===== src/rtl/maze_path_player_pkg.sv =====
// maze_pkg: shared move and player-state types for the maze path
// recorder/player (maze_path_player, maze_path_stack).
package maze_pkg;

    typedef enum logic [1:0] {
        UP    = 2'd0,
        RIGHT = 2'd1,
        DOWN  = 2'd2,
        LEFT  = 2'd3
    } move_t;

    typedef enum logic [2:0] {
        IDLE   = 3'd0,
        RECORD = 3'd1,
        STORED = 3'd2,
        PLAY   = 3'd3,
        ERR    = 3'd4
    } player_state_t;

    function automatic int min1_clog2(input int v);
        return (v > 1) ? $clog2(v) : 1;
    endfunction

endpackage


===== src/rtl/maze_path_player_if.sv =====
// Solver/player bundle for maze_path_player.
// Adds the hold input when MAZE_PLAYER_HOLD_EN is defined.
interface maze_path_player_if #(
    parameter int DEPTH = 256
);
    import maze_pkg::*;

    localparam int LW = $clog2(DEPTH + 1);

    logic          Start;
    logic          rec_valid;
    move_t         rec_move;
    logic          rec_pop;
    logic          Done;
    logic          Fail;
    logic          Run;
`ifdef MAZE_PLAYER_HOLD_EN
    logic          hold;
`endif
    logic          play_valid;
    move_t         play_move;
    logic          play_last;
    logic          ready;
    logic          busy;
    logic          overflow;
    logic [LW-1:0] len;

`ifdef MAZE_PLAYER_HOLD_EN
    modport master (
        output Start, rec_valid, rec_move, rec_pop, Done, Fail, Run, hold,
        input  play_valid, play_move, play_last, ready, busy, overflow, len
    );
    modport slave (
        input  Start, rec_valid, rec_move, rec_pop, Done, Fail, Run, hold,
        output play_valid, play_move, play_last, ready, busy, overflow, len
    );
`else
    modport master (
        output Start, rec_valid, rec_move, rec_pop, Done, Fail, Run,
        input  play_valid, play_move, play_last, ready, busy, overflow, len
    );
    modport slave (
        input  Start, rec_valid, rec_move, rec_pop, Done, Fail, Run,
        output play_valid, play_move, play_last, ready, busy, overflow, len
    );
`endif

endinterface


===== src/rtl/maze_path_stack.sv =====
// Path stack: push/pop/replace-top storage with a one-cycle read port.
// No control state beyond the length register.
module maze_path_stack
    import maze_pkg::*;
#(
    parameter int DEPTH = 256
) (
    input  logic                         clk,
    input  logic                         rst,
    input  logic                         i_clr,
    input  logic                         i_push,
    input  logic                         i_pop,
    input  logic                         i_repl,
    input  move_t                        i_wdata,
    input  logic [min1_clog2(DEPTH)-1:0] i_raddr,
    output move_t                        o_rdata,
    output logic [$clog2(DEPTH+1)-1:0]   o_len
);

    localparam int LW = $clog2(DEPTH + 1);
    localparam int AW = min1_clog2(DEPTH);
    localparam logic [LW-1:0] ONE = LW'(1);

    move_t         r_mem [DEPTH];
    move_t         r_rdata;
    logic [LW-1:0] r_len;
    logic [LW-1:0] w_widx;
    logic [AW-1:0] w_waddr;
    logic          w_we;

    // Replace targets the current top, push the slot above it.
    always_comb begin
        w_we    = i_push | i_repl;
        w_widx  = i_repl ? (r_len - ONE) : r_len;
        w_waddr = w_widx[AW-1:0];
    end

    always_ff @(posedge clk) begin
        if (w_we) r_mem[w_waddr] <= i_wdata;
    end

    always_ff @(posedge clk or negedge rst) begin
        if (!rst) begin
            r_rdata <= UP;
            r_len   <= '0;
        end else begin
            r_rdata <= r_mem[i_raddr];
            if (i_clr)       r_len <= '0;
            else if (i_push) r_len <= r_len + ONE;
            else if (i_pop)  r_len <= r_len - ONE;
        end
    end

    assign o_rdata = r_rdata;
    assign o_len   = r_len;

endmodule


===== src/rtl/maze_path_player.sv =====
// Maze path recorder and paced replay sequencer.
// Optional replay pause input under MAZE_PLAYER_HOLD_EN.
module maze_path_player
    import maze_pkg::*;
#(
    parameter int DEPTH       = 256,
    parameter int STEP_CYCLES = 4
) (
    input logic               clk,
    input logic               rst,
    maze_path_player_if.slave bus
);

    localparam int LW = $clog2(DEPTH + 1);
    localparam int AW = min1_clog2(DEPTH);
    localparam int CW = min1_clog2(STEP_CYCLES);

    localparam logic [LW-1:0] ONE      = LW'(1);
    localparam logic [LW-1:0] FULL     = LW'(DEPTH);
    localparam logic [CW-1:0] CNT_LOAD = CW'(STEP_CYCLES - 1);
    localparam logic [CW-1:0] CNT_ONE  = CW'(1);

    localparam logic [2:0] S_IDLE   = 3'(IDLE);
    localparam logic [2:0] S_RECORD = 3'(RECORD);
    localparam logic [2:0] S_STORED = 3'(STORED);
    localparam logic [2:0] S_PLAY   = 3'(PLAY);
    localparam logic [2:0] S_ERR    = 3'(ERR);

    logic [2:0]    r_state;
    logic [LW-1:0] r_idx;
    logic [CW-1:0] r_cnt;
    logic          r_play_valid;
    move_t         r_play_move;
    logic          r_play_last;
    logic          r_overflow;

    logic          w_hold;
    logic [LW-1:0] w_len;
    move_t         w_rdata;
    logic          w_st_rec, w_st_sto, w_st_play;
    logic          w_rec, w_want_push, w_full;
    logic          w_push, w_pop, w_repl, w_ovf;
    logic          w_play, w_fin, w_emit, w_last;
    logic [LW-1:0] w_idx_nx, w_rd_idx;
    logic [AW-1:0] w_raddr;

`ifdef MAZE_PLAYER_HOLD_EN
    assign w_hold = bus.hold;
`else
    assign w_hold = 1'b0;
`endif

    always_comb begin
        w_st_rec    = (r_state == S_RECORD);
        w_st_sto    = (r_state == S_STORED);
        w_st_play   = (r_state == S_PLAY);
        w_rec       = w_st_rec & ~bus.Start;
        w_full      = (w_len == FULL);
        // Push+pop on an empty stack degrades to a plain push.
        w_want_push = bus.rec_valid & (~bus.rec_pop | (w_len == '0));
        w_ovf       = w_rec & w_want_push & w_full;
        w_push      = w_rec & w_want_push & ~w_full;
        w_repl      = w_rec & bus.rec_valid & bus.rec_pop & (w_len != '0);
        w_pop       = w_rec & ~bus.rec_valid & bus.rec_pop & (w_len != '0);
        w_play      = w_st_play & ~bus.Start;
        w_fin       = w_play & (r_idx == w_len);
        w_emit      = w_play & ~w_fin & ~w_hold & (r_cnt == '0);
        w_idx_nx    = r_idx + ONE;
        w_last      = w_emit & (w_idx_nx == w_len);
        // Prefetch the next entry during an emit so rdata is ready in time.
        w_rd_idx    = w_emit ? w_idx_nx : r_idx;
        w_raddr     = (w_rd_idx < FULL) ? w_rd_idx[AW-1:0] : '0;
    end

    maze_path_stack #(
        .DEPTH (DEPTH)
    ) u_stack (
        .clk     (clk),
        .rst     (rst),
        .i_clr   (bus.Start),
        .i_push  (w_push),
        .i_pop   (w_pop),
        .i_repl  (w_repl),
        .i_wdata (bus.rec_move),
        .i_raddr (w_raddr),
        .o_rdata (w_rdata),
        .o_len   (w_len)
    );

    always_ff @(posedge clk or negedge rst) begin
        if (!rst) begin
            r_state      <= S_IDLE;
            r_idx        <= '0;
            r_cnt        <= '0;
            r_play_valid <= 1'b0;
            r_play_move  <= UP;
            r_play_last  <= 1'b0;
            r_overflow   <= 1'b0;
        end else begin
            r_play_valid <= w_emit;
            r_play_last  <= w_last;
            if (w_emit) r_play_move <= w_rdata;
            if (bus.Start) begin
                r_state    <= S_RECORD;
                r_overflow <= 1'b0;
                r_idx      <= '0;
                r_cnt      <= '0;
            end else begin
                unique case (1'b1)
                    w_st_rec: begin
                        if (w_ovf) begin
                            r_overflow <= 1'b1;
                            r_state    <= S_ERR;
                        end else if (bus.Fail) begin
                            r_state <= S_ERR;
                        end else if (bus.Done) begin
                            r_state <= S_STORED;
                        end
                    end
                    w_st_sto: begin
                        if (bus.Run && (w_len != '0)) begin
                            r_state <= S_PLAY;
                            r_idx   <= '0;
                            r_cnt   <= '0;
                        end
                    end
                    w_st_play: begin
                        if (w_fin) begin
                            r_state <= S_STORED;
                            r_idx   <= '0;
                        end else if (w_emit) begin
                            r_idx <= w_idx_nx;
                            r_cnt <= CNT_LOAD;
                        end else if (!w_hold && (r_cnt != '0)) begin
                            r_cnt <= r_cnt - CNT_ONE;
                        end
                    end
                    default: ;
                endcase
            end
        end
    end

    assign bus.play_valid = r_play_valid;
    assign bus.play_move  = r_play_move;
    assign bus.play_last  = r_play_last;
    assign bus.ready      = w_st_sto;
    assign bus.busy       = w_st_rec | w_st_play;
    assign bus.overflow   = r_overflow;
    assign bus.len        = w_len;

endmodule

===== src/flat_wrapper.sv =====
// flat-port wrapper written by rule: the top's interface ports become plain ports
module maze_path_player_flat import maze_pkg::*;
#(
    parameter int DEPTH       = 256,
    parameter int STEP_CYCLES = 4
)
  (clk, rst, bus_Start, bus_rec_valid, bus_rec_move, bus_rec_pop, bus_Done, bus_Fail, bus_Run, bus_play_valid, bus_play_move, bus_play_last, bus_ready, bus_busy, bus_overflow, bus_len);
  maze_path_player_if #(.DEPTH(DEPTH)) bus_i ();
  input logic clk;
  input logic rst;
  input wire logic [$bits(bus_i.Start)-1:0] bus_Start;
  input wire logic [$bits(bus_i.rec_valid)-1:0] bus_rec_valid;
  input wire logic [$bits(bus_i.rec_move)-1:0] bus_rec_move;
  input wire logic [$bits(bus_i.rec_pop)-1:0] bus_rec_pop;
  input wire logic [$bits(bus_i.Done)-1:0] bus_Done;
  input wire logic [$bits(bus_i.Fail)-1:0] bus_Fail;
  input wire logic [$bits(bus_i.Run)-1:0] bus_Run;
  output wire logic [$bits(bus_i.play_valid)-1:0] bus_play_valid;
  output wire logic [$bits(bus_i.play_move)-1:0] bus_play_move;
  output wire logic [$bits(bus_i.play_last)-1:0] bus_play_last;
  output wire logic [$bits(bus_i.ready)-1:0] bus_ready;
  output wire logic [$bits(bus_i.busy)-1:0] bus_busy;
  output wire logic [$bits(bus_i.overflow)-1:0] bus_overflow;
  output wire logic [$bits(bus_i.len)-1:0] bus_len;
  assign bus_i.Start = bus_Start;
  assign bus_i.rec_valid = bus_rec_valid;
  assign bus_i.rec_move = bus_rec_move;
  assign bus_i.rec_pop = bus_rec_pop;
  assign bus_i.Done = bus_Done;
  assign bus_i.Fail = bus_Fail;
  assign bus_i.Run = bus_Run;
  assign bus_play_valid = bus_i.play_valid;
  assign bus_play_move = bus_i.play_move;
  assign bus_play_last = bus_i.play_last;
  assign bus_ready = bus_i.ready;
  assign bus_busy = bus_i.busy;
  assign bus_overflow = bus_i.overflow;
  assign bus_len = bus_i.len;
  maze_path_player #(.DEPTH(DEPTH), .STEP_CYCLES(STEP_CYCLES)) u_core (.clk(clk), .rst(rst), .bus(bus_i));
endmodule

===== config.mk =====
export PLATFORM = asap7
export DESIGN_NAME = maze_path_player_flat
export DESIGN_NICKNAME = d
export VERILOG_FILES = /design/src/rtl/maze_path_player_pkg.sv /design/src/rtl/maze_path_player_if.sv /design/src/rtl/maze_path_stack.sv /design/src/rtl/maze_path_player.sv /design/src/flat_wrapper.sv
export SDC_FILE = /design/constraint.sdc
export NUM_CORES = 1
export LEC_CHECK = 0
export BUFFER_PORTS_ARGS = -buffer_cell BUFx2_ASAP7_75t_R
export CORE_ASPECT_RATIO = 2
export CORE_UTILIZATION = 45
export CORNER = BC
export DETAILED_ROUTE_END_ITERATION = 12
export GPL_TIMING_DRIVEN = 0
export PLACE_DENSITY = 0.68
export SYNTH_ARGS = -nofsm -noshare
export SYNTH_HDL_FRONTEND = slang
export SYNTH_HIERARCHICAL = 1
export SYNTH_MINIMUM_KEEP_SIZE = 0
export SYNTH_SLANG_ARGS = --single-unit

===== constraint.sdc =====
# times in ps, capacitances in fF
create_clock -name clk -period 455 [get_ports clk]
set_clock_uncertainty 5 [all_clocks]
set_input_delay 22.75 -clock clk [delete_from_list [all_inputs] [get_ports clk]]
set_output_delay 22.75 -clock clk [all_outputs]
set_load 1 [all_outputs]

===== asap7_excerpts/config.mk =====
# From asap7/config.mk (excerpt)
# A value set with ?= is a default, which the design's own settings replace.
export DONT_USE_CELLS          = *x1p*_ASAP7* *xp*_ASAP7*
export DONT_USE_CELLS          += SDF* ICG*
export PLACE_DENSITY ?= 0.60
export MIN_ROUTING_LAYER       ?= M2
export MIN_CLK_ROUTING_LAYER   ?= M4
export MAX_ROUTING_LAYER       ?= M7

===== asap7_excerpts/tech.lef =====
# From asap7/lef/asap7_tech_1x_201209.lef (excerpt)
LAYER M2
  TYPE ROUTING ;
  DIRECTION HORIZONTAL ;
  WIDTH 0.018 ;
  PITCH 0.045 0.036 ;
END M2
LAYER M3
  TYPE ROUTING ;
  DIRECTION VERTICAL ;
  PITCH 0.036 ;
  WIDTH 0.018 ;
END M3
LAYER M4
  TYPE ROUTING ;
  DIRECTION HORIZONTAL ;
  PITCH 0.048 ;
  WIDTH 0.024 ;
END M4
LAYER M5
  TYPE ROUTING ;
  DIRECTION VERTICAL ;
  PITCH 0.048 ;
  WIDTH 0.024 ;
END M5
LAYER M6
  TYPE ROUTING ;
  DIRECTION HORIZONTAL ;
  PITCH 0.064 ;
  WIDTH 0.032 ;
END M6
LAYER M7
  TYPE ROUTING ;
  DIRECTION VERTICAL ;
  PITCH 0.064 ;
  WIDTH 0.032 ;
  TYPE ROUTING ;
  DIRECTION VERTICAL ;
END M7
# From asap7/lef/asap7sc7p5t_28_R_1x_220121a.lef (excerpt)
SITE asap7sc7p5t
  CLASS CORE ;
  SIZE 0.054 BY 0.270 ;
END asap7sc7p5t

===== asap7_excerpts/setRC.tcl =====
# From asap7/setRC.tcl (excerpt)
# Resistance in kohm and capacitance in fF, per um of wire. Final timing uses extracted values instead.
set_layer_rc -layer M2 -resistance 4.62311E-02 -capacitance 1.84542E-01
set_layer_rc -layer M3 -resistance 3.63251E-02 -capacitance 1.53955E-01
set_layer_rc -layer M4 -resistance 2.03083E-02 -capacitance 1.89434E-01
set_layer_rc -layer M5 -resistance 1.93005E-02 -capacitance 1.71593E-01
set_layer_rc -layer M6 -resistance 1.18619E-02 -capacitance 1.76146E-01
set_layer_rc -layer M7 -resistance 1.25311E-02 -capacitance 1.47030E-01
set_wire_rc -signal -resistance 3.23151E-02 -capacitance 1.73323E-01
set_wire_rc -clock -resistance 5.13971E-02 -capacitance 1.44549E-01

===== asap7_excerpts/cells.lib =====
/* Excerpt of the cell library that the flow read, with its values unchanged. Cells: for some kinds
   of gate, the type with the most instances after synthesis of the first run. Some cells of the
   worst setup path after synthesis of the first run are included. Delay tables are given for some
   arcs of that path. Of an arc's conditions, only those that set its delay on the path are kept.
   Further tables are examples, with their first few index points only. All files have the units and
   conditions of the first. Everything else is left out. */
/* asap7/lib/NLDM/asap7sc7p5t_AO_RVT_FF_nldm_211120.lib.gz */
library (asap7sc7p5t_AO_RVT_FF_nldm_211120) {
  delay_model : table_lookup;
  capacitive_load_unit (1,ff);
  leakage_power_unit : "1pW";
  time_unit : "1ps";
  voltage_unit : "1V";
  nom_temperature : 0;
  nom_voltage : 0.77;
  operating_conditions (PVT_0P77V_0C) {
    process : 1;
    temperature : 0;
    voltage : 0.77;
  }
  power_lut_template (power_template_7x7_x1) {
    variable_1 : input_transition_time;
    variable_2 : total_output_net_capacitance;
  }
  cell (AO21x1_ASAP7_75t_R) {
    area : 0.08748;
    leakage_power () {
      value : 82.0151;
    }
    pin (Y) {
      direction : output;
      function : "(A1 * A2) + (B)";
      internal_power () {
        related_pin : "B";
        when : "(!A1 * !A2)";
        rise_power (power_template_7x7_x1) {
          index_1 ("5, 10, 20");
          index_2 ("0.72, 1.44");
          values ( \
            "0.124563, 0.130423", \
            "0.118582, 0.123404", \
            "0.11508, 0.119451" \
          );
        }
      }
    }
    pin (A1) {
      direction : input;
      capacitance : 0.620008;
      rise_capacitance : 0.620008;
      fall_capacitance : 0.611597;
    }
    pin (A2) {
      direction : input;
      capacitance : 0.634173;
      rise_capacitance : 0.634173;
      fall_capacitance : 0.634001;
    }
    pin (B) {
      direction : input;
      capacitance : 0.634463;
      rise_capacitance : 0.626818;
      fall_capacitance : 0.634463;
    }
  }
}
/* asap7/lib/NLDM/asap7sc7p5t_INVBUF_RVT_FF_nldm_220122.lib.gz */
library (asap7sc7p5t_INVBUF_RVT_FF_nldm_211120) {
  lu_table_template (delay_template_7x7_x1) {
    variable_1 : input_net_transition;
    variable_2 : total_output_net_capacitance;
  }
  cell (BUFx2_ASAP7_75t_R) {
    area : 0.0729;
    pin (Y) {
      direction : output;
      function : "A";
      timing () {
        related_pin : "A";
        timing_sense : positive_unate;
        timing_type : combinational;
        cell_fall (delay_template_7x7_x1) {
          index_1 ("5, 10, 20, 40, 80, 160, 320");
          index_2 ("1.44, 2.88, 5.76, 11.52, 23.04, 46.08, 92.16");
          values ( \
            "13.3951, 15.6055, 19.421, 26.363, 39.8217, 66.6058, 120.096", \
            "15.033, 17.2451, 21.0313, 27.9712, 41.4448, 68.2199, 121.71", \
            "18.1586, 20.3794, 24.1683, 31.066, 44.5322, 71.325, 124.821", \
            "22.9131, 25.2633, 29.1814, 36.1697, 49.6531, 76.4239, 129.922", \
            "29.5341, 32.0679, 36.0939, 43.2757, 56.7233, 83.4518, 136.725", \
            "38.7051, 41.5085, 45.8997, 53.2235, 66.7106, 93.3994, 146.873", \
            "51.8613, 55.0698, 59.9474, 67.7138, 81.4166, 108.192, 161.789" \
          );
        }
      }
    }
    pin (A) {
      direction : input;
      capacitance : 0.577042;
      rise_capacitance : 0.577042;
      fall_capacitance : 0.576706;
    }
  }
  cell (INVx1_ASAP7_75t_R) {
    area : 0.04374;
    pin (Y) {
      direction : output;
      function : "!A";
      timing () {
        related_pin : "A";
        timing_sense : negative_unate;
        timing_type : combinational;
        cell_rise (delay_template_7x7_x1) {
          index_1 ("5, 10, 20, 40, 80, 160, 320");
          index_2 ("0.72, 1.44, 2.88, 5.76, 11.52, 23.04, 46.08");
          values ( \
            "5.14806, 7.10554, 10.9386, 18.4988, 33.611, 63.8098, 124.057", \
            "6.61307, 8.77241, 12.5882, 20.1878, 35.2695, 65.3812, 125.717", \
            "8.68634, 11.5546, 16.0743, 23.6779, 38.7117, 68.7532, 129.057", \
            "11.5826, 15.3862, 21.4407, 30.6086, 45.8807, 76.0423, 136.01", \
            "15.5679, 20.7902, 28.861, 41.2033, 59.6935, 89.9615, 149.886", \
            "21.3729, 28.3053, 39.0587, 55.8996, 80.5968, 117.616, 178.899", \
            "30.1036, 39.2435, 53.6985, 75.924, 109.691, 159.007, 233.942" \
          );
        }
      }
    }
    pin (A) {
      direction : input;
      capacitance : 0.683716;
      rise_capacitance : 0.683678;
      fall_capacitance : 0.683716;
    }
  }
}
/* asap7/lib/NLDM/asap7sc7p5t_OA_RVT_FF_nldm_211120.lib.gz */
library (asap7sc7p5t_OA_RVT_FF_nldm_211120) {
  lu_table_template (delay_template_7x7_x1) {
    variable_1 : input_net_transition;
    variable_2 : total_output_net_capacitance;
  }
  cell (OA211x2_ASAP7_75t_R) {
    area : 0.11664;
    pin (Y) {
      direction : output;
      function : "(A1 * B * C) + (A2 * B * C)";
      timing () {
        related_pin : "C";
        timing_sense : positive_unate;
        timing_type : combinational;
        when : "(A1 * A2 * B)";
        cell_fall (delay_template_7x7_x1) {
          index_1 ("5, 10, 20, 40, 80, 160, 320");
          index_2 ("1.44, 2.88, 5.76, 11.52, 23.04, 46.08, 92.16");
          values ( \
            "27.1437, 30.0481, 34.6625, 42.3958, 56.3538, 83.3534, 137.074", \
            "28.6706, 31.5883, 36.2155, 43.9349, 57.895, 84.929, 138.605", \
            "31.9513, 34.8739, 39.486, 47.2416, 61.2327, 88.2592, 141.959", \
            "39.046, 41.9706, 46.5695, 54.2892, 68.2576, 95.2904, 148.977", \
            "51.105, 54.2167, 59.0118, 66.8086, 80.8461, 107.709, 161.442", \
            "68.6112, 72.0345, 77.2663, 85.5249, 99.8177, 126.838, 180.398", \
            "94.7547, 98.6063, 104.514, 113.382, 128.08, 155.176, 208.584" \
          );
        }
      }
    }
    pin (A1) {
      direction : input;
      capacitance : 0.541166;
      rise_capacitance : 0.536639;
      fall_capacitance : 0.541166;
    }
    pin (A2) {
      direction : input;
      capacitance : 0.570419;
      rise_capacitance : 0.570067;
      fall_capacitance : 0.570419;
    }
    pin (B) {
      direction : input;
      capacitance : 0.437017;
      rise_capacitance : 0.437017;
      fall_capacitance : 0.430291;
    }
    pin (C) {
      direction : input;
      capacitance : 0.447261;
      rise_capacitance : 0.447261;
      fall_capacitance : 0.439142;
    }
  }
}
/* asap7/lib/NLDM/asap7sc7p5t_SIMPLE_RVT_FF_nldm_211120.lib.gz */
library (asap7sc7p5t_SIMPLE_RVT_FF_nldm_250407) {
  cell (NOR2x1_ASAP7_75t_R) {
    area : 0.08748;
    cell_leakage_power : 45.8729;
    leakage_power () {
      value : 45.8729;
    }
    pin (Y) {
      direction : output;
      function : "(!A * !B)";
    }
    pin (A) {
      direction : input;
      capacitance : 1.08944;
      rise_capacitance : 1.05275;
      fall_capacitance : 1.08944;
    }
    pin (B) {
      direction : input;
      capacitance : 1.10419;
      rise_capacitance : 1.10419;
      fall_capacitance : 1.10223;
    }
  }
}
/* asap7/lib/NLDM/asap7sc7p5t_SEQ_RVT_FF_nldm_220123.lib */
library (asap7sc7p5t_SEQ_RVT_FF_nldm_220123) {
  power_lut_template (passive_power_template_7x1) {
    variable_1 : input_transition_time;
  }
  cell (DFFHQNx1_ASAP7_75t_R) {
    area : 0.2916;
    leakage_power () {
      value : 150.698;
    }
    pin (QN) {
      direction : output;
      function : "IQN";
    }
    pin (CLK) {
      direction : input;
      capacitance : 0.52201;
      rise_capacitance : 0.517449;
      fall_capacitance : 0.52201;
      internal_power () {
        when : "(!D * !QN)";
        fall_power (passive_power_template_7x1) {
          index_1 ("5, 10");
          values ( \
            "0.729938, 0.724046" \
          );
        }
      }
    }
    pin (D) {
      direction : input;
      capacitance : 0.62135;
      rise_capacitance : 0.62135;
      fall_capacitance : 0.619256;
    }
    ff (IQN,IQNN) {
      clocked_on : "CLK";
      next_state : "!D";
    }
  }
}

# --- Yosys cells after proc, flatten, opt, wreduce, memory -nomap -nowiden ---
# Memories as Yosys holds them, arrays and structs flattened. A register that Yosys moved wholly into a read port is not among the register bits.
# Cells that the tools add are included.
totals:
  input_bits: 10
  output_inout_bits: 16
  ramBits: 512
  regBits: 28
  elab_cells: 92
  mem_count: 1
op_classes:
  muxes: 28
  eq_ne: 11
  n_bitwise: 24
  magnitude_cmp: 1
  add_sub_neg: 4
  n_reduce_logical: 15
memory_table:
  columns: ["memory", "depth", "width", "read_ports", "rd_ports_with_merged_regs", "write_ports", "line_no", "text"]
  rows:
  - ["u_core.u_stack.r_mem", 256, 2, 1, 1, 1, "maze_path_stack.sv:24", "move_t r_mem [DEPTH];"]
op_table:
  columns: ["operator", "count"]
  rows:
  - ["$mux W9", 7]
  - ["$add A9 B1 Y9 const B", 2]
  - ["$eq A9 B9 Y1", 2]
  - ["$mux W3", 6]
  - ["$pmux W9 S2", 1]
  - ["$and A1 B1 Y1", 16]
  - ["$mux W8", 2]
  - ["$mux W2", 5]
  - ["$eq A9 B9 Y1 const B", 1]
  - ["$logic_not A9 Y1", 1]
  - ["$lt A9 B9 Y1 const B", 1]
  - ["$pmux W3 S3", 1]
  - ["$reduce_bool A9 Y1", 1]
  - ["$sub A9 B1 Y9 const B", 1]
  - ["$reduce_and A4 Y1", 2]
  - ["$eq A3 B2 Y1 const B", 2]
  - ["$ne A3 B3 Y1 const B", 2]
  - ["$reduce_bool A2 Y1", 3]
  - ["$reduce_bool A3 Y1", 2]
  - ["$mux W1", 5]
  - ["$ne A5 B5 Y1 const B", 1]
  - ["$not A1 Y1", 5]
  - ["$ne A4 B4 Y1 const B", 1]
  - ["$pmux W2 S2", 1]
  - ["9 further kinds", 12]

# --- Longest topological paths before layout ---
# Gate-level depths: netlist of the first run.
depth:
  word_depth: 10
  ltp_mapped: 21
  depth_no_buf: 15

# --- Modules after synthesis ---
# The synthesis of the first run kept the hierarchy.
by_module_without_submodules:
  columns: ["module", "area_each_um2", "cells_each", "seq_area_each_um2", "n_inst"]
  rows:
  - ["maze_path_stack", 374.619, 2988, 153.469, 1]
  - ["maze_path_player", 24.815, 198, 7.203, 1]

# --- Worst setup path before layout of the first run ---
# No wires, ideal clock.
synth_path:
  path_kind: "reg2reg"
  from: "register u_core.u_stack.r_len[1], in the netlist u_core/u_stack/o_len[1]"
  to: "register u_core.u_stack.r_rdata[0], in the netlist u_core/u_stack/o_rdata[0] (read register of u_core.u_stack.r_mem)"
  n_path_buf: 5
  setup_time_ps: 5.7
  t_arrival_ps: 455.2
  path_slack_ps: -10.9
  stages_incl_launch_ff: 21
  t_required_ps: 444.3
  period_less_slack_ps: 465.9
  cell_sequence: "DFFASRHQNx1 BUFx2 INVx1 XNOR2x2 OR4x1 NOR3x1 OR3x1 BUFx3 INVx4 BUFx6f NAND2x1 AND3x1 BUFx3 BUFx3 NAND2x1 OA211x2 OA33x2 OA211x2 AO21x1 OR4x1 AO32x1"
synth_via:
  elab_chain_len: 8
synth_rtl:
  columns: ["item", "line_no", "text"]
  rows:
  - ["start: declaration", "maze_path_stack.sv:26", "logic [LW-1:0] r_len;"]
  - ["start signal: assignment", "maze_path_stack.sv:49", "else if (i_push) r_len <= r_len + ONE;"]
  - ["start signal: assignment", "maze_path_stack.sv:50", "else if (i_pop) r_len <= r_len - ONE;"]
  - ["$eq A9 B9 Y1 (*)", "maze_path_player.sv:66", "w_fin = w_play & (r_idx == w_len);"]
  - ["$and A1 B1 Y1 (*)", "maze_path_player.sv:66", null]
  - ["$not A1 Y1 (*)", "maze_path_player.sv:67", "w_emit = w_play & ~w_fin & ~w_hold & (r_cnt == '0);"]
  - ["$and A1 B1 Y1 (*) (2 in a row)", "maze_path_player.sv:67", null]
  - ["net u_core.w_emit", "maze_path_player.sv:43", "logic w_play, w_fin, w_emit, w_last;"]
  - ["$mux W9 (*)", null, null]
  - ["$lt A9 B9 Y1", "maze_path_player.sv:72", "w_raddr = (w_rd_idx < FULL) ? w_rd_idx[AW-1:0] : '0;"]
  - ["$mux W8 (*)", "maze_path_player.sv:72", null]
  - ["net u_core.w_raddr[1]", "maze_path_player.sv:45", "logic [AW-1:0] w_raddr;"]
  - ["end: declaration", "maze_path_stack.sv:25", "move_t r_rdata;"]
# The timed path passes the listed nets; every way through them passes the cells marked *.
# A chain may end at the register's enable or synchronous reset.

# --- Worst setup path after layout of the first run ---
layout_path:
  from: "register u_core.u_stack.r_len[6], in the netlist u_core/u_stack/o_len[6]"
  to: "register u_core.u_stack.r_rdata[1], in the netlist u_core/u_stack/o_rdata[1] (read register of u_core.u_stack.r_mem)"
# Same word-level chain as after synthesis.

# --- Cells and area after synthesis of the first run, for the excerpt's cell types ---
synth_cells_by_type:
  columns: ["lib_cell", "count", "total_area_um2"]
  rows:
  - ["AO21x1", 567, 49.601]
  - ["DFFHQNx1", 512, 149.299]
  - ["NOR2x1", 510, 44.615]
  - ["BUFx2", 183, 13.341]
  - ["OA211x2", 182, 21.228]
  - ["INVx1", 171, 7.480]
  - ["other types (37)", 1061, 113.870]
  - ["all cells", 3186, 399.434]

# --- Slew, load and delay along the worst setup path after synthesis of the first run ---
# No wires, ideal clock.
synth_launch:
  path_kind: "reg2reg"
  launch_clk_at_ps: 0.0
synth_arcs:
  columns: ["lib_cell", "arc", "edge_in_out", "in_slew_ps", "fanout", "load_cap_fF", "cell_delay_ps"]
  rows:
  - ["DFFASRHQNx1", "CLK->QN", "rise->fall", 0.0, 5, 3.54, 47.4]
  - ["BUFx2", "A->Y", "fall->fall", 30.0, 10, 6.60, 27.7]
  - ["INVx1", "A->Y", "fall->rise", 19.8, 9, 6.94, 26.7]
  - ["XNOR2x2", "B->Y", "rise->fall", 43.8, 2, 1.73, 31.2]
  - ["OR4x1", "A->Y", "fall->fall", 9.9, 2, 2.08, 27.7]
  - ["NOR3x1", "A->Y", "fall->rise", 16.8, 2, 1.17, 10.6]
  - ["OR3x1", "B->Y", "rise->rise", 15.3, 1, 0.69, 13.0]
  - ["BUFx3", "A->Y", "rise->rise", 7.5, 9, 9.61, 20.5]
  - ["INVx4", "A->Y", "rise->fall", 22.2, 5, 4.39, 8.9]
  - ["BUFx6f", "A->Y", "fall->fall", 10.7, 10, 6.35, 15.5]
  - ["NAND2x1", "A->Y", "fall->rise", 8.8, 2, 1.13, 10.2]
  - ["AND3x1", "B->Y", "rise->rise", 14.4, 3, 1.95, 22.7]
  - ["BUFx3", "A->Y", "rise->rise", 16.4, 10, 6.34, 19.9]
  - ["BUFx3", "A->Y", "rise->rise", 15.9, 10, 10.79, 23.9]
  - ["NAND2x1", "B->Y", "rise->fall", 24.6, 1, 0.43, 6.8]
  - ["OA211x2", "B->Y", "fall->fall", 8.8, 1, 0.55, 25.0]
  - ["OA33x2", "A2->Y", "fall->fall", 9.0, 1, 0.44, 27.8]
  - ["OA211x2", "C->Y", "fall->fall", 9.3, 1, 0.63, 26.8]
  - ["AO21x1", "B->Y", "fall->fall", 9.2, 1, 0.63, 15.7]
  - ["OR4x1", "D->Y", "fall->fall", 6.8, 1, 0.51, 24.9]
  - ["AO32x1", "A3->Y", "fall->fall", 8.8, 1, 0.62, 22.4]
synth_path_end:
  t_arrival_ps: 455.2
  t_required_ps: 444.3
  path_slack_ps: -10.9

==> impl_metrics.py, run 1 <==
metrics = {
    "status": {
        "outcome": "complete, but fails checks",
        "violations": "setup timing",
    },
    "logic_synthesis": {
        "ys_seq_area_frac": 0.402,
        "synth.distinct_cells": 43,
        "ys.warnings.count": 34,
        "synth.area.top_cells": "DFFHQNx1, AO21x1, NOR2x1",
        "ys_ff_latch": 542,
        "ys.flop_type": "DFFHQNx1",
        "syn-instance-count": 3186,
        "synth.cell_area_sq_um": 399,
        "synth_area_per_cell_sq_um": 0.125,
        "synthArstFlopShare": 0.0554,
        "synth_top_area_frac": 0.374,
        "yosysTopAreaCell": "DFFHQNx1",
    },
    "route": {
        "firstDrtPassIters": 4,
        "viasPerCell": 8.35,
        "drt_iter0_drc": 728,
        "vias": 30600,
        "drtAntennaViolNets": 0,
        "m4_length_mm": 1.08,
        "post_drt_wl_per_cell_um": 3.68,
        "drc": 0,
        "wl_m3_mm": 7.46,
        "routed_wl_mm": 13.5,
        "wl_m2_mm": 3.70,
    },
    "sta": {
        "slew_viol_final": 0,
        "max_freq_mhz": 2110,
        "tightest_slew_ps": 120,
        "relSlewSlack": 0.624,
        "fin_crit_sh": 1.04,
        "finalSetupTns_ps": -38.4,
        "hold_viol": 0,
        "rsz0062_at_grt": "true",
        "fin_crit_ps": 475,
        "setup_slack_ps": -19.8,
        "setup_viol": 2,
    },
    "global_route": {
        "track_usage": 0.154,
        "grt_pass1_vias": 26700,
        "gr-total-overflow": 0,
        "grt_max_degree": 31,
        "grt_pass1_wl_mm": 18.1,
    },
    "critical_path": {
        "start_kind": "flip-flop",
        "cp.depth": 19,
        "critPathCapture": "u_core/u_stack/o_rdata[1]$_DFF_PN0_",
        "crit_path_max_fanout": 10,
        "arrival_ps": 537,
        "crit_type": "flip-flop to flip-flop",
        "cpMostUsedCell": "BUFx6f",
        "slowest_delay_ps": 45,
        "worst-path-buf-inv": 8,
        "path_cells": "BUFx6f -> INVx5 -> XOR2x2 -> NAND3x1 -> NOR3x1 -> OR3x1 -> BUFx6f -> INVx6 -> BUFx6f -> NAND2x1 -> AND3x4 -> INVx4 -> BUFx3 -> BUFx3 -> AOI211x1 -> OR3x1 -> AO33x2 -> OA211x2 -> OR4x2",
        "crit_required_ps": 518,
        "r2r-start": "u_core/u_stack/o_len[6]$_DFFE_PN0P_",
        "critPathCaptureType": "flip-flop",
        "cpLargestDelayFamily": "simple AND/OR/NAND/NOR gates",
        "reg2reg_to": "u_core/u_stack/o_rdata[1]$_DFF_PN0_",
        "startpoint": "u_core/u_stack/o_len[6]$_DFFE_PN0P_",
        "crit_slowest_cell": "DFFASRHQNx1",
        "reg2regPathDepth": 19,
        "r2r_setup_slack_ps": -20,
    },
    "clock_tree": {
        "clkTransAtPathRegs_ps": 20,
        "cts_sinks": 542,
        "cts_tree": "built",
        "htree_num_levels": 1,
        "clock_tree.root_cell": "BUFx8",
        "cts_max_path_buffers": 3,
        "numCtsBuffers": 24,
        "clk_latency_ps": 84,
    },
    "layout": {
        "design_area_sq_um": 434,
        "layout_common_cells": "AO21x1, DFFHQNx1, NOR2x1",
        "fin_nets": 3345,
        "fill_cells": 4550,
        "area_growth_syn_to_layout_pct": 8.74,
        "diodes": 0,
        "mostFrequentLayoutCell": "AO21x1",
        "drive_gt1_frac": 0.316,
    },
    "floorplanning": {
        "io_pins": 26,
        "initial_utilization": 0.454,
        "die_w_um": 23.1,
        "row_count": 155,
        "dieArea_sq_mm": 0.00102,
        "die_h_um": 44.1,
        "core_area_sq_um": 879,
    },
    "job": {
        "drv_cap": 0,
    },
    "pwr": {
        "power_mw": 6.18,
        "leakagePower_nw": 297,
        "p_per_area_mw_per_mm2": 14200,
        "ir_drop_mv": 7.80,
    },
    "placement": {
        "place_area_sq_um": 411,
        "place_hpwl_mm": 9.91,
        "place.gp.congestion": 0.665,
        "portBuffers": 22,
    },
    "min_path": {
        "hold_class": "input pin to flip-flop",
    },
}
-- cell usage after synthesis, drive strengths merged (10+ instances only) --
| master | instances |
|---|---|
| OR4 | 29 |
| OR2 | 63 |
| DFFASRHQN | 30 |
| NOR2 | 510 |
| OR3 | 55 |
| OA21 | 74 |
| AOI211 | 48 |
| AND3 | 71 |
| DFFHQN | 512 |
| INV | 173 |
| AO33 | 20 |
| AND2 | 309 |
| OAI21 | 20 |
| AO32 | 11 |
| NAND2 | 222 |
| AND4 | 10 |
| XNOR2 | 19 |
| AO21 | 567 |
| AOI21 | 11 |
| BUF | 215 |
| OA211 | 182 |
-- metal layers --
metal	GRT usage	part of all wire	up-vias
M7	0.00601	0.0045	-
M6	0.00110	0.0019	13
M5	0.0845	0.085	20
M4	0.0249	0.080	428
M3	0.368	0.55	2121
M2	0.259	0.27	17000
M1	-	-	11000
-- state kept, by name, indices dropped and copies added, names as in the netlist --
signal,count
u_core/u_stack/o_len,9
u_core/bus.play_last,1
u_core/u_stack/o_rdata,2
u_core/bus.play_move,2
u_core/bus.play_valid,1
u_core/r_cnt,2
u_core/bus.overflow,1
u_core/u_stack/r_mem,512
u_core/r_idx,9
u_core/r_state,3
-- where the power goes --
part	switching (mW)	total, mW	internal [mW]	leakage, nW
Clock	0.641	1.22	0.583	9.59
Combinational	1.72	3.06	1.34	221
Sequential	0.0429	1.89	1.85	66.8
-- metrics by stage --
stage               worst slack [ps]  cells  hold slack, ps  utilization
finish                         -19.8   3662            6.83        0.494
global route                   -24.0   3662            1.52        0.494
CTS                            -12.4   3646           0.425        0.492
detailed placement              -103   3546            38.1        0.468
global placement               -99.8   3546            38.2        0.468
floorplan                      0.640   3214           0.847            -
-- how the worst min path moves through the flow --
stage	start	end	slack, ps	depth (start not counted)
floorplan	rst	u_core/bus.overflow$_DFFE_PN0P_	0.8	0
global placement	rst	u_core/r_idx[1]$_DFFE_PN0P_	38	1
detailed placement	rst	u_core/r_state[0]$_DFFE_PN0P_	38	1
CTS	bus_rec_pop	u_core/bus.overflow$_DFFE_PN0P_	0.4	6
global route	bus_rec_pop	u_core/bus.overflow$_DFFE_PN0P_	2	6
finish	bus_rec_pop	u_core/bus.overflow$_DFFE_PN0P_	7	6
-- timing repair --
item,CTS,global route
endpoints found under the hold margin,446,0
endpoints found under the setup margin,69,21
setup buffers,25,17
pin swaps,19,5
gates resized for setup,221,6
hold buffers,29,0
gates cloned,3,0
-- tightest hold or removal path, delay by kind of cell --
kind                   cells  cell delay, ps
AOI/OAI and AO/OA          1              17
buffers and inverters      3              36
and+or+nand+nor            2              25
-- logic make-up (layout without fill, tap and decap cells) --
kind of cell,Yosys count,in the layout,share of synthesized area
flip-flops,542,542,0.402
XOR/XNOR,26,26,0.0105
buffers and inverters,388,526,0.0608
AND/OR/NAND/NOR,1278,1278,0.283
other,2,30,0.000219
AO/OA/AOI/OAI,950,950,0.243
-- area by class of cell --
cell class                 count  area [sq um]  area share
buffer                       214          22.2      0.0510
clock buffer                  36          9.32      0.0215
clock inverter                 7         0.598     0.00138
inverter                     173          8.15      0.0188
multi-input combinational   2254           215       0.495
sequential                   542           161       0.370
tap                          310          9.04      0.0208
tie                           30          1.31     0.00302
timing repair buffer          96          8.27      0.0190
Note: power is estimated with default switching activity, not from simulation.
==> run 2, diff against run 1 <==
- RECOVER_POWER: unset -> 50
==> run 2 against run 1 <==
  * The flow still finishes with violations (setup timing)
  * Power about the same
  * Final cell count unchanged
  * Critical path depth grew 1
==> impl_metrics.py, run 2 (synthesis gave the netlist of run 1 again) <==
metrics = {
    "layout": {
        "largest_reg_flops": 512,
        "area_growth_syn_to_layout_pct": 8.71,
        "mostFrequentLayoutCell": "AO21x1",
        "diodes": 0,
        "fill_cells": 4552,
        "fin_nets": 3345,
        "layout_common_cells": "AO21x1, DFFHQNx1, NOR2x1",
        "drive_gt1_frac": 0.316,
        "largest-register": "u_core/u_stack/r_mem",
    },
    "job": {
        "drv_cap": 0,
    },
    "clock_tree": {
        "clock_tree.root_cell": "BUFx8",
        "htree_num_levels": 1,
        "cts_tree": "built",
        "cts_sinks": 542,
        "cts_max_path_buffers": 3,
        "numCtsBuffers": 24,
        "clkTransAtPathRegs_ps": 18,
        "clk_latency_ps": 78,
    },
    "global_route": {
        "grt_pass1_wl_mm": 18.1,
        "grt_pass1_vias": 26700,
        "gr-total-overflow": 0,
        "track_usage": 0.154,
        "grt_max_degree": 31,
    },
    "critical_path": {
        "crit_path_max_fanout": 10,
        "reg2reg_to": "u_core/u_stack/o_rdata[1]$_DFF_PN0_",
        "path_cells": "BUFx6f -> INVx5 -> XOR2x2 -> NAND3x1 -> NOR3x1 -> OR3x1 -> BUFx6f -> INVx6 -> XNOR2x2 -> AND2x4 -> BUFx12f -> INVx3 -> BUFx6f -> BUFx2 -> AO21x1 -> AOI21x1 -> AO221x1 -> AO33x2 -> OA211x2 -> OR4x2",
        "slowest_delay_ps": 44,
        "cpMostUsedCell": "BUFx6f",
        "reg2regPathDepth": 20,
        "crit_required_ps": 518,
        "startpoint": "u_core/u_stack/o_len[6]$_DFFE_PN0P_",
        "crit_slowest_cell": "DFFASRHQNx1",
        "cp.depth": 20,
        "r2r-start": "u_core/u_stack/o_len[6]$_DFFE_PN0P_",
        "worst-path-buf-inv": 8,
        "start_kind": "flip-flop",
        "r2r_setup_slack_ps": -20,
        "arrival_ps": 538,
        "cpLargestDelayFamily": "buffers and inverters",
        "crit_type": "flip-flop to flip-flop",
        "critPathCaptureType": "flip-flop",
    },
    "placement": {
        "dp_slack_ps": -103,
        "place.gp.congestion": 0.665,
        "place_hpwl_mm": 9.91,
        "portBuffers": 22,
    },
    "floorplanning": {
        "io_pins": 26,
        "row_count": 155,
        "initial_utilization": 0.454,
        "core_area_sq_um": 879,
        "dieArea_sq_mm": 0.00102,
        "die_h_um": 44.1,
        "die_w_um": 23.1,
    },
    "pwr": {
        "sequentialPowerShare": 0.306,
        "p_comb_frac": 0.495,
        "switching_share": 0.389,
        "ir_drop_mv": 7.80,
        "p_switching_mw": 2.40,
        "leakagePower_nw": 297,
        "p_int_mw": 3.78,
        "p_per_area_mw_per_mm2": 14200,
        "power_frac_clock": 0.198,
    },
    "status": {
        "violations": "setup timing",
        "outcome": "complete, but fails checks",
    },
    "route": {
        "vias": 30600,
        "post_drt_wl_per_cell_um": 3.68,
        "wl_m3_mm": 7.46,
        "firstDrtPassIters": 5,
        "drtAntennaViolNets": 0,
        "m4_length_mm": 1.08,
        "drc": 0,
        "viasPerCell": 8.36,
        "drt_iter0_drc": 675,
        "wl_m2_mm": 3.71,
        "routed_wl_mm": 13.5,
    },
    "min_path": {
        "worstHoldPathCells": 6,
        "hold_class": "input pin to flip-flop",
        "hp-start": "bus_rec_pop",
        "min_to": "u_core/bus.overflow$_DFFE_PN0P_",
    },
    "sta": {
        "rsz0062_at_grt": "true",
        "finalSetupTns_ps": -40.0,
        "max_freq_mhz": 2100,
        "setup_viol": 2,
        "setup_slack_ps": -20.2,
        "fin_crit_sh": 1.04,
        "relSlewSlack": 0.623,
        "hold_viol": 0,
        "slew_viol_final": 0,
        "fin_crit_ps": 475,
        "tightest_slew_ps": 121,
    },
}
[run 2: changes by cell type in the layout (fill, tap and decap cells not counted)]
cell    before  now
BUFx6f      43   42
BUFx2      170  173
OR3x2        2    1
OR3x1       50   51
BUFx3       67   65
[run 2: worst max path at each step]
| stage | end |
|---|---|
| after CTS | u_core/u_stack/o_rdata[0]$_DFF_PN0_ |
| after floorplan | u_core/u_stack/o_rdata[1]$_DFF_PN0_ |
| after global placement | u_core/u_stack/o_rdata[1]$_DFF_PN0_ |
| after global routing | u_core/u_stack/o_rdata[1]$_DFF_PN0_ |
| after detailed placement | u_core/u_stack/o_rdata[1]$_DFF_PN0_ |
| final | u_core/u_stack/o_rdata[1]$_DFF_PN0_ |
[run 2: layout make-up]
type	instances	area, sq um	share of cell area
Tap cell	310	9.04	0.0208
Sequential cell	542	161	0.370
Clock inverter	7	0.598	0.00138
Timing Repair Buffer	96	8.24	0.0190
Clock buffer	36	9.32	0.0215
Buffer	214	22.1	0.0509
Multi-Input combinational cell	2254	215	0.495
Tie cell	30	1.31	0.00302
Inverter	173	8.15	0.0188
[run 2: metrics by stage]
step	instance area (sq um)	cells	hold WS, ps	utilization	power (mW)
6_report	434	3662	5.50	0.494	6.18
3_3_place_gp	411	3546	38.2	0.468	4.57
2_1_floorplan	401	3214	0.847	-	3.84
5_1_grt	434	3662	1.52	0.494	6.22
4_1_cts	433	3646	0.425	0.492	6.07
3_5_place_dp	411	3546	38.1	0.468	4.57
[run 2: layer usage]
layer | global-route usage | part of all wire
M2 | 0.259 | 0.27
M5 | 0.0845 | 0.086
M6 | 0.00110 | 0.0012
M4 | 0.0249 | 0.080
M7 | 0.00601 | 0.0045
M3 | 0.368 | 0.55
[run 2: tightest hold or removal path: cells and delay by family]
kind            cells  cell delay, ps
simple gates        2              24
buf+inv             3              36
compound gates      1              17
[run 2: power groups by stage]
stage / registers (mW) / logic (mW) / clock network (mW)
floorplan: 1.96 / 1.88 / 0
finish: 1.89 / 3.06 / 1.22
global route: 1.89 / 3.07 / 1.26
detailed placement: 1.96 / 2.60 / 0
global placement: 1.96 / 2.60 / 0
CTS: 1.90 / 2.96 / 1.22
[run 2: what timing repair did]
item,4_1_cts,5_1_grt
endpoints found under the hold margin,446,0
resized for setup,221,6
endpoints found under the setup margin,69,21
setup buffers,25,17
gates cloned,3,0
hold buffers,29,0
pin swaps,19,5
==> run 3, diff against run 2 <==
- PLACE_DENSITY: 0.68 -> unset
- RECOVER_POWER: 50 -> 25
==> run 3 against run 2 <==
  * The run still ends with setup timing unresolved
  * Clock-buffer cell count increased by 3
  * Via count up 1.6%
  * Worst hold slack gained 1.8 ps
  * Cell area rose by 1.1%
  * Die area stayed put
  * Final cell count grew 0.11%
  * Core utilization is 0.53 points higher
  * First-iteration DRC count shrank 16%
==> impl_metrics.py, run 3 (synthesis gave the netlist of run 1 again) <==
metrics = {
    "floorplanning": {
        "dieArea_sq_mm": 0.00102,
        "die_w_um": 23.1,
        "row_count": 155,
        "core_area_sq_um": 879,
        "io_pins": 26,
        "die_h_um": 44.1,
        "initial_utilization": 0.454,
    },
    "critical_path": {
        "crit_type": "flip-flop to flip-flop",
        "arrival_ps": 535,
        "startpoint": "u_core/u_stack/o_len[0]$_DFFE_PN0P_",
        "crit_path_max_fanout": 7,
        "start_kind": "flip-flop",
        "critPathCaptureType": "flip-flop",
        "reg2regPathDepth": 19,
        "r2r_setup_slack_ps": -17,
        "r2r-start": "u_core/u_stack/o_len[0]$_DFFE_PN0P_",
        "crit_required_ps": 518,
    },
    "sta": {
        "finalSetupTns_ps": -55.7,
        "setup_slack_ps": -17.5,
        "tightest_slew_ps": 113,
        "fin_crit_ps": 472,
        "fin_crit_sh": 1.04,
        "relSlewSlack": 0.647,
        "setup_viol": 16,
        "hold_viol": 0,
        "max_freq_mhz": 2120,
        "rsz0062_at_grt": "true",
        "slew_viol_final": 0,
    },
    "global_route": {
        "grt_pass1_vias": 27200,
        "grt_use_m2": 0.289,
        "track_usage": 0.161,
        "grt_pass1_wl_mm": 18.9,
        "gr-total-overflow": 0,
        "busiest_layer": "M3",
        "use_m4": 0.0279,
        "grtUsagem3": 0.391,
        "grt_max_degree": 31,
    },
    "layout": {
        "largest_reg_flops": 512,
        "fin_nets": 3347,
        "drive_gt1_frac": 0.317,
        "area_growth_syn_to_layout_pct": 9.87,
        "layout_common_cells": "AO21x1, DFFHQNx1, NOR2x1",
        "fill_cells": 4521,
        "largest-register": "u_core/u_stack/r_mem",
        "final_core_util": 0.499,
        "diodes": 0,
        "mostFrequentLayoutCell": "AO21x1",
    },
    "clock_tree": {
        "numCtsBuffers": 26,
        "htree_num_levels": 1,
        "clkTransAtPathRegs_ps": 19,
        "clock_tree.root_cell": "BUFx8",
        "cts_tree": "built",
        "cts_max_path_buffers": 3,
        "clk_latency_ps": 81,
        "cts_sinks": 542,
    },
    "route": {
        "viasPerCell": 8.48,
        "drc": 0,
        "firstDrtPassIters": 5,
        "routed_wl_mm": 14.2,
        "drtAntennaViolNets": 0,
        "vias": 31100,
        "post_drt_wl_per_cell_um": 3.86,
        "drt_iter0_drc": 567,
    },
    "status": {
        "outcome": "complete, but fails checks",
        "violations": "setup timing",
    },
    "min_path": {
        "hold_class": "input pin to flip-flop",
        "hp-start": "bus_Run",
        "worstHoldPathCells": 5,
    },
    "pwr": {
        "ir_drop_mv": 7.60,
        "leakagePower_nw": 304,
        "p_per_area_mw_per_mm2": 14700,
    },
    "job": {
        "drv_cap": 0,
    },
    "placement": {
        "place_hpwl_mm": 10.2,
        "place.gp.congestion": 0.646,
        "portBuffers": 22,
    },
}
-- run 3: what timing repair did --
| item | 4_1_cts | 5_1_grt |
|---|---|---|
| setup buffers | 20 | 15 |
| hold buffers | 31 | 0 |
| endpoints found under the hold margin | 370 | 0 |
| gates resized for setup | 283 | 16 |
| gates cloned | 7 | 1 |
| endpoints found under the setup margin | 50 | 36 |
| pin swaps | 25 | 11 |
-- run 3: final timing paths --
kind | to
min | u_core/r_idx[5]$_DFFE_PN0P_
max | u_core/u_stack/o_rdata[0]$_DFF_PN0_
max reg2reg | u_core/u_stack/o_rdata[0]$_DFF_PN0_
max in group asynchronous | u_core/bus.play_valid$_DFF_PN0_
min reg2reg | u_core/u_stack/r_mem[15][1]$_DFFE_PP_
min in group asynchronous | u_core/r_state[1]$_DFFE_PN0P_
-- run 3: through the flow --
| step | area (sq um) | hold slack, ps | instances | power [mW] | setup WS, ps |
|---|---|---|---|---|---|
| global route | 439 | 4.39 | 3666 | 6.48 | -15.0 |
| CTS | 437 | 0.905 | 3651 | 6.33 | -11.2 |
| detailed placement | 411 | 38.9 | 3546 | 4.58 | -108 |
| global placement | 411 | 37.7 | 3546 | 4.58 | -107 |
| finish | 439 | 7.30 | 3666 | 6.44 | -17.5 |
| floorplan | 401 | 0.847 | 3214 | 3.84 | 0.640 |
-- run 3: area by class of cell --
cell class                      instances  area, sq um  share of cell area
Multi-Input combinational cell       2254          215               0.490
Sequential cell                       542          161               0.366
Buffer                                214         25.2              0.0573
Clock buffer                           39         10.7              0.0244
Tap cell                              310         9.04              0.0206
Timing Repair Buffer                   96         8.22              0.0187
Inverter                              173         8.15              0.0186
Tie cell                               30         1.31             0.00299
Clock inverter                          8        0.685             0.00156
-- run 3: critical path: stages, from the launching register on --
cell         delay [ps]
DFFASRHQNx1          53
INVx3                16
XNOR2x2              27
OR4x1                32
NOR3x1               14
OR3x1                15
BUFx6f               14
INVx6                 7
XNOR2x2              21
AND2x4               17
BUFx12f              16
BUFx12f              18
BUFx12f              14
BUFx12f              16
NAND2x2               6
AO33x2               32
OR4x1                33
AO33x2               36
OA31x2               18
AO32x1               27
-- run 3: where the power goes --
part	switching [mW]	leakage [nW]	total, mW	internal (mW)
logic	1.77	226	3.21	1.43
registers	0.0440	66.8	1.90	1.85
clock network	0.660	11.1	1.34	0.679
total	2.48	304	6.44	3.97
-- run 3: routing by layer --
metal	share of wire	vias up	routed length [um]
M1	-	11000	-
M2	0.29	17600	4180
M3	0.56	2216	7950
M4	0.084	334	1190
M5	0.059	0	838
M6	0	0	0
M7	0	-	0
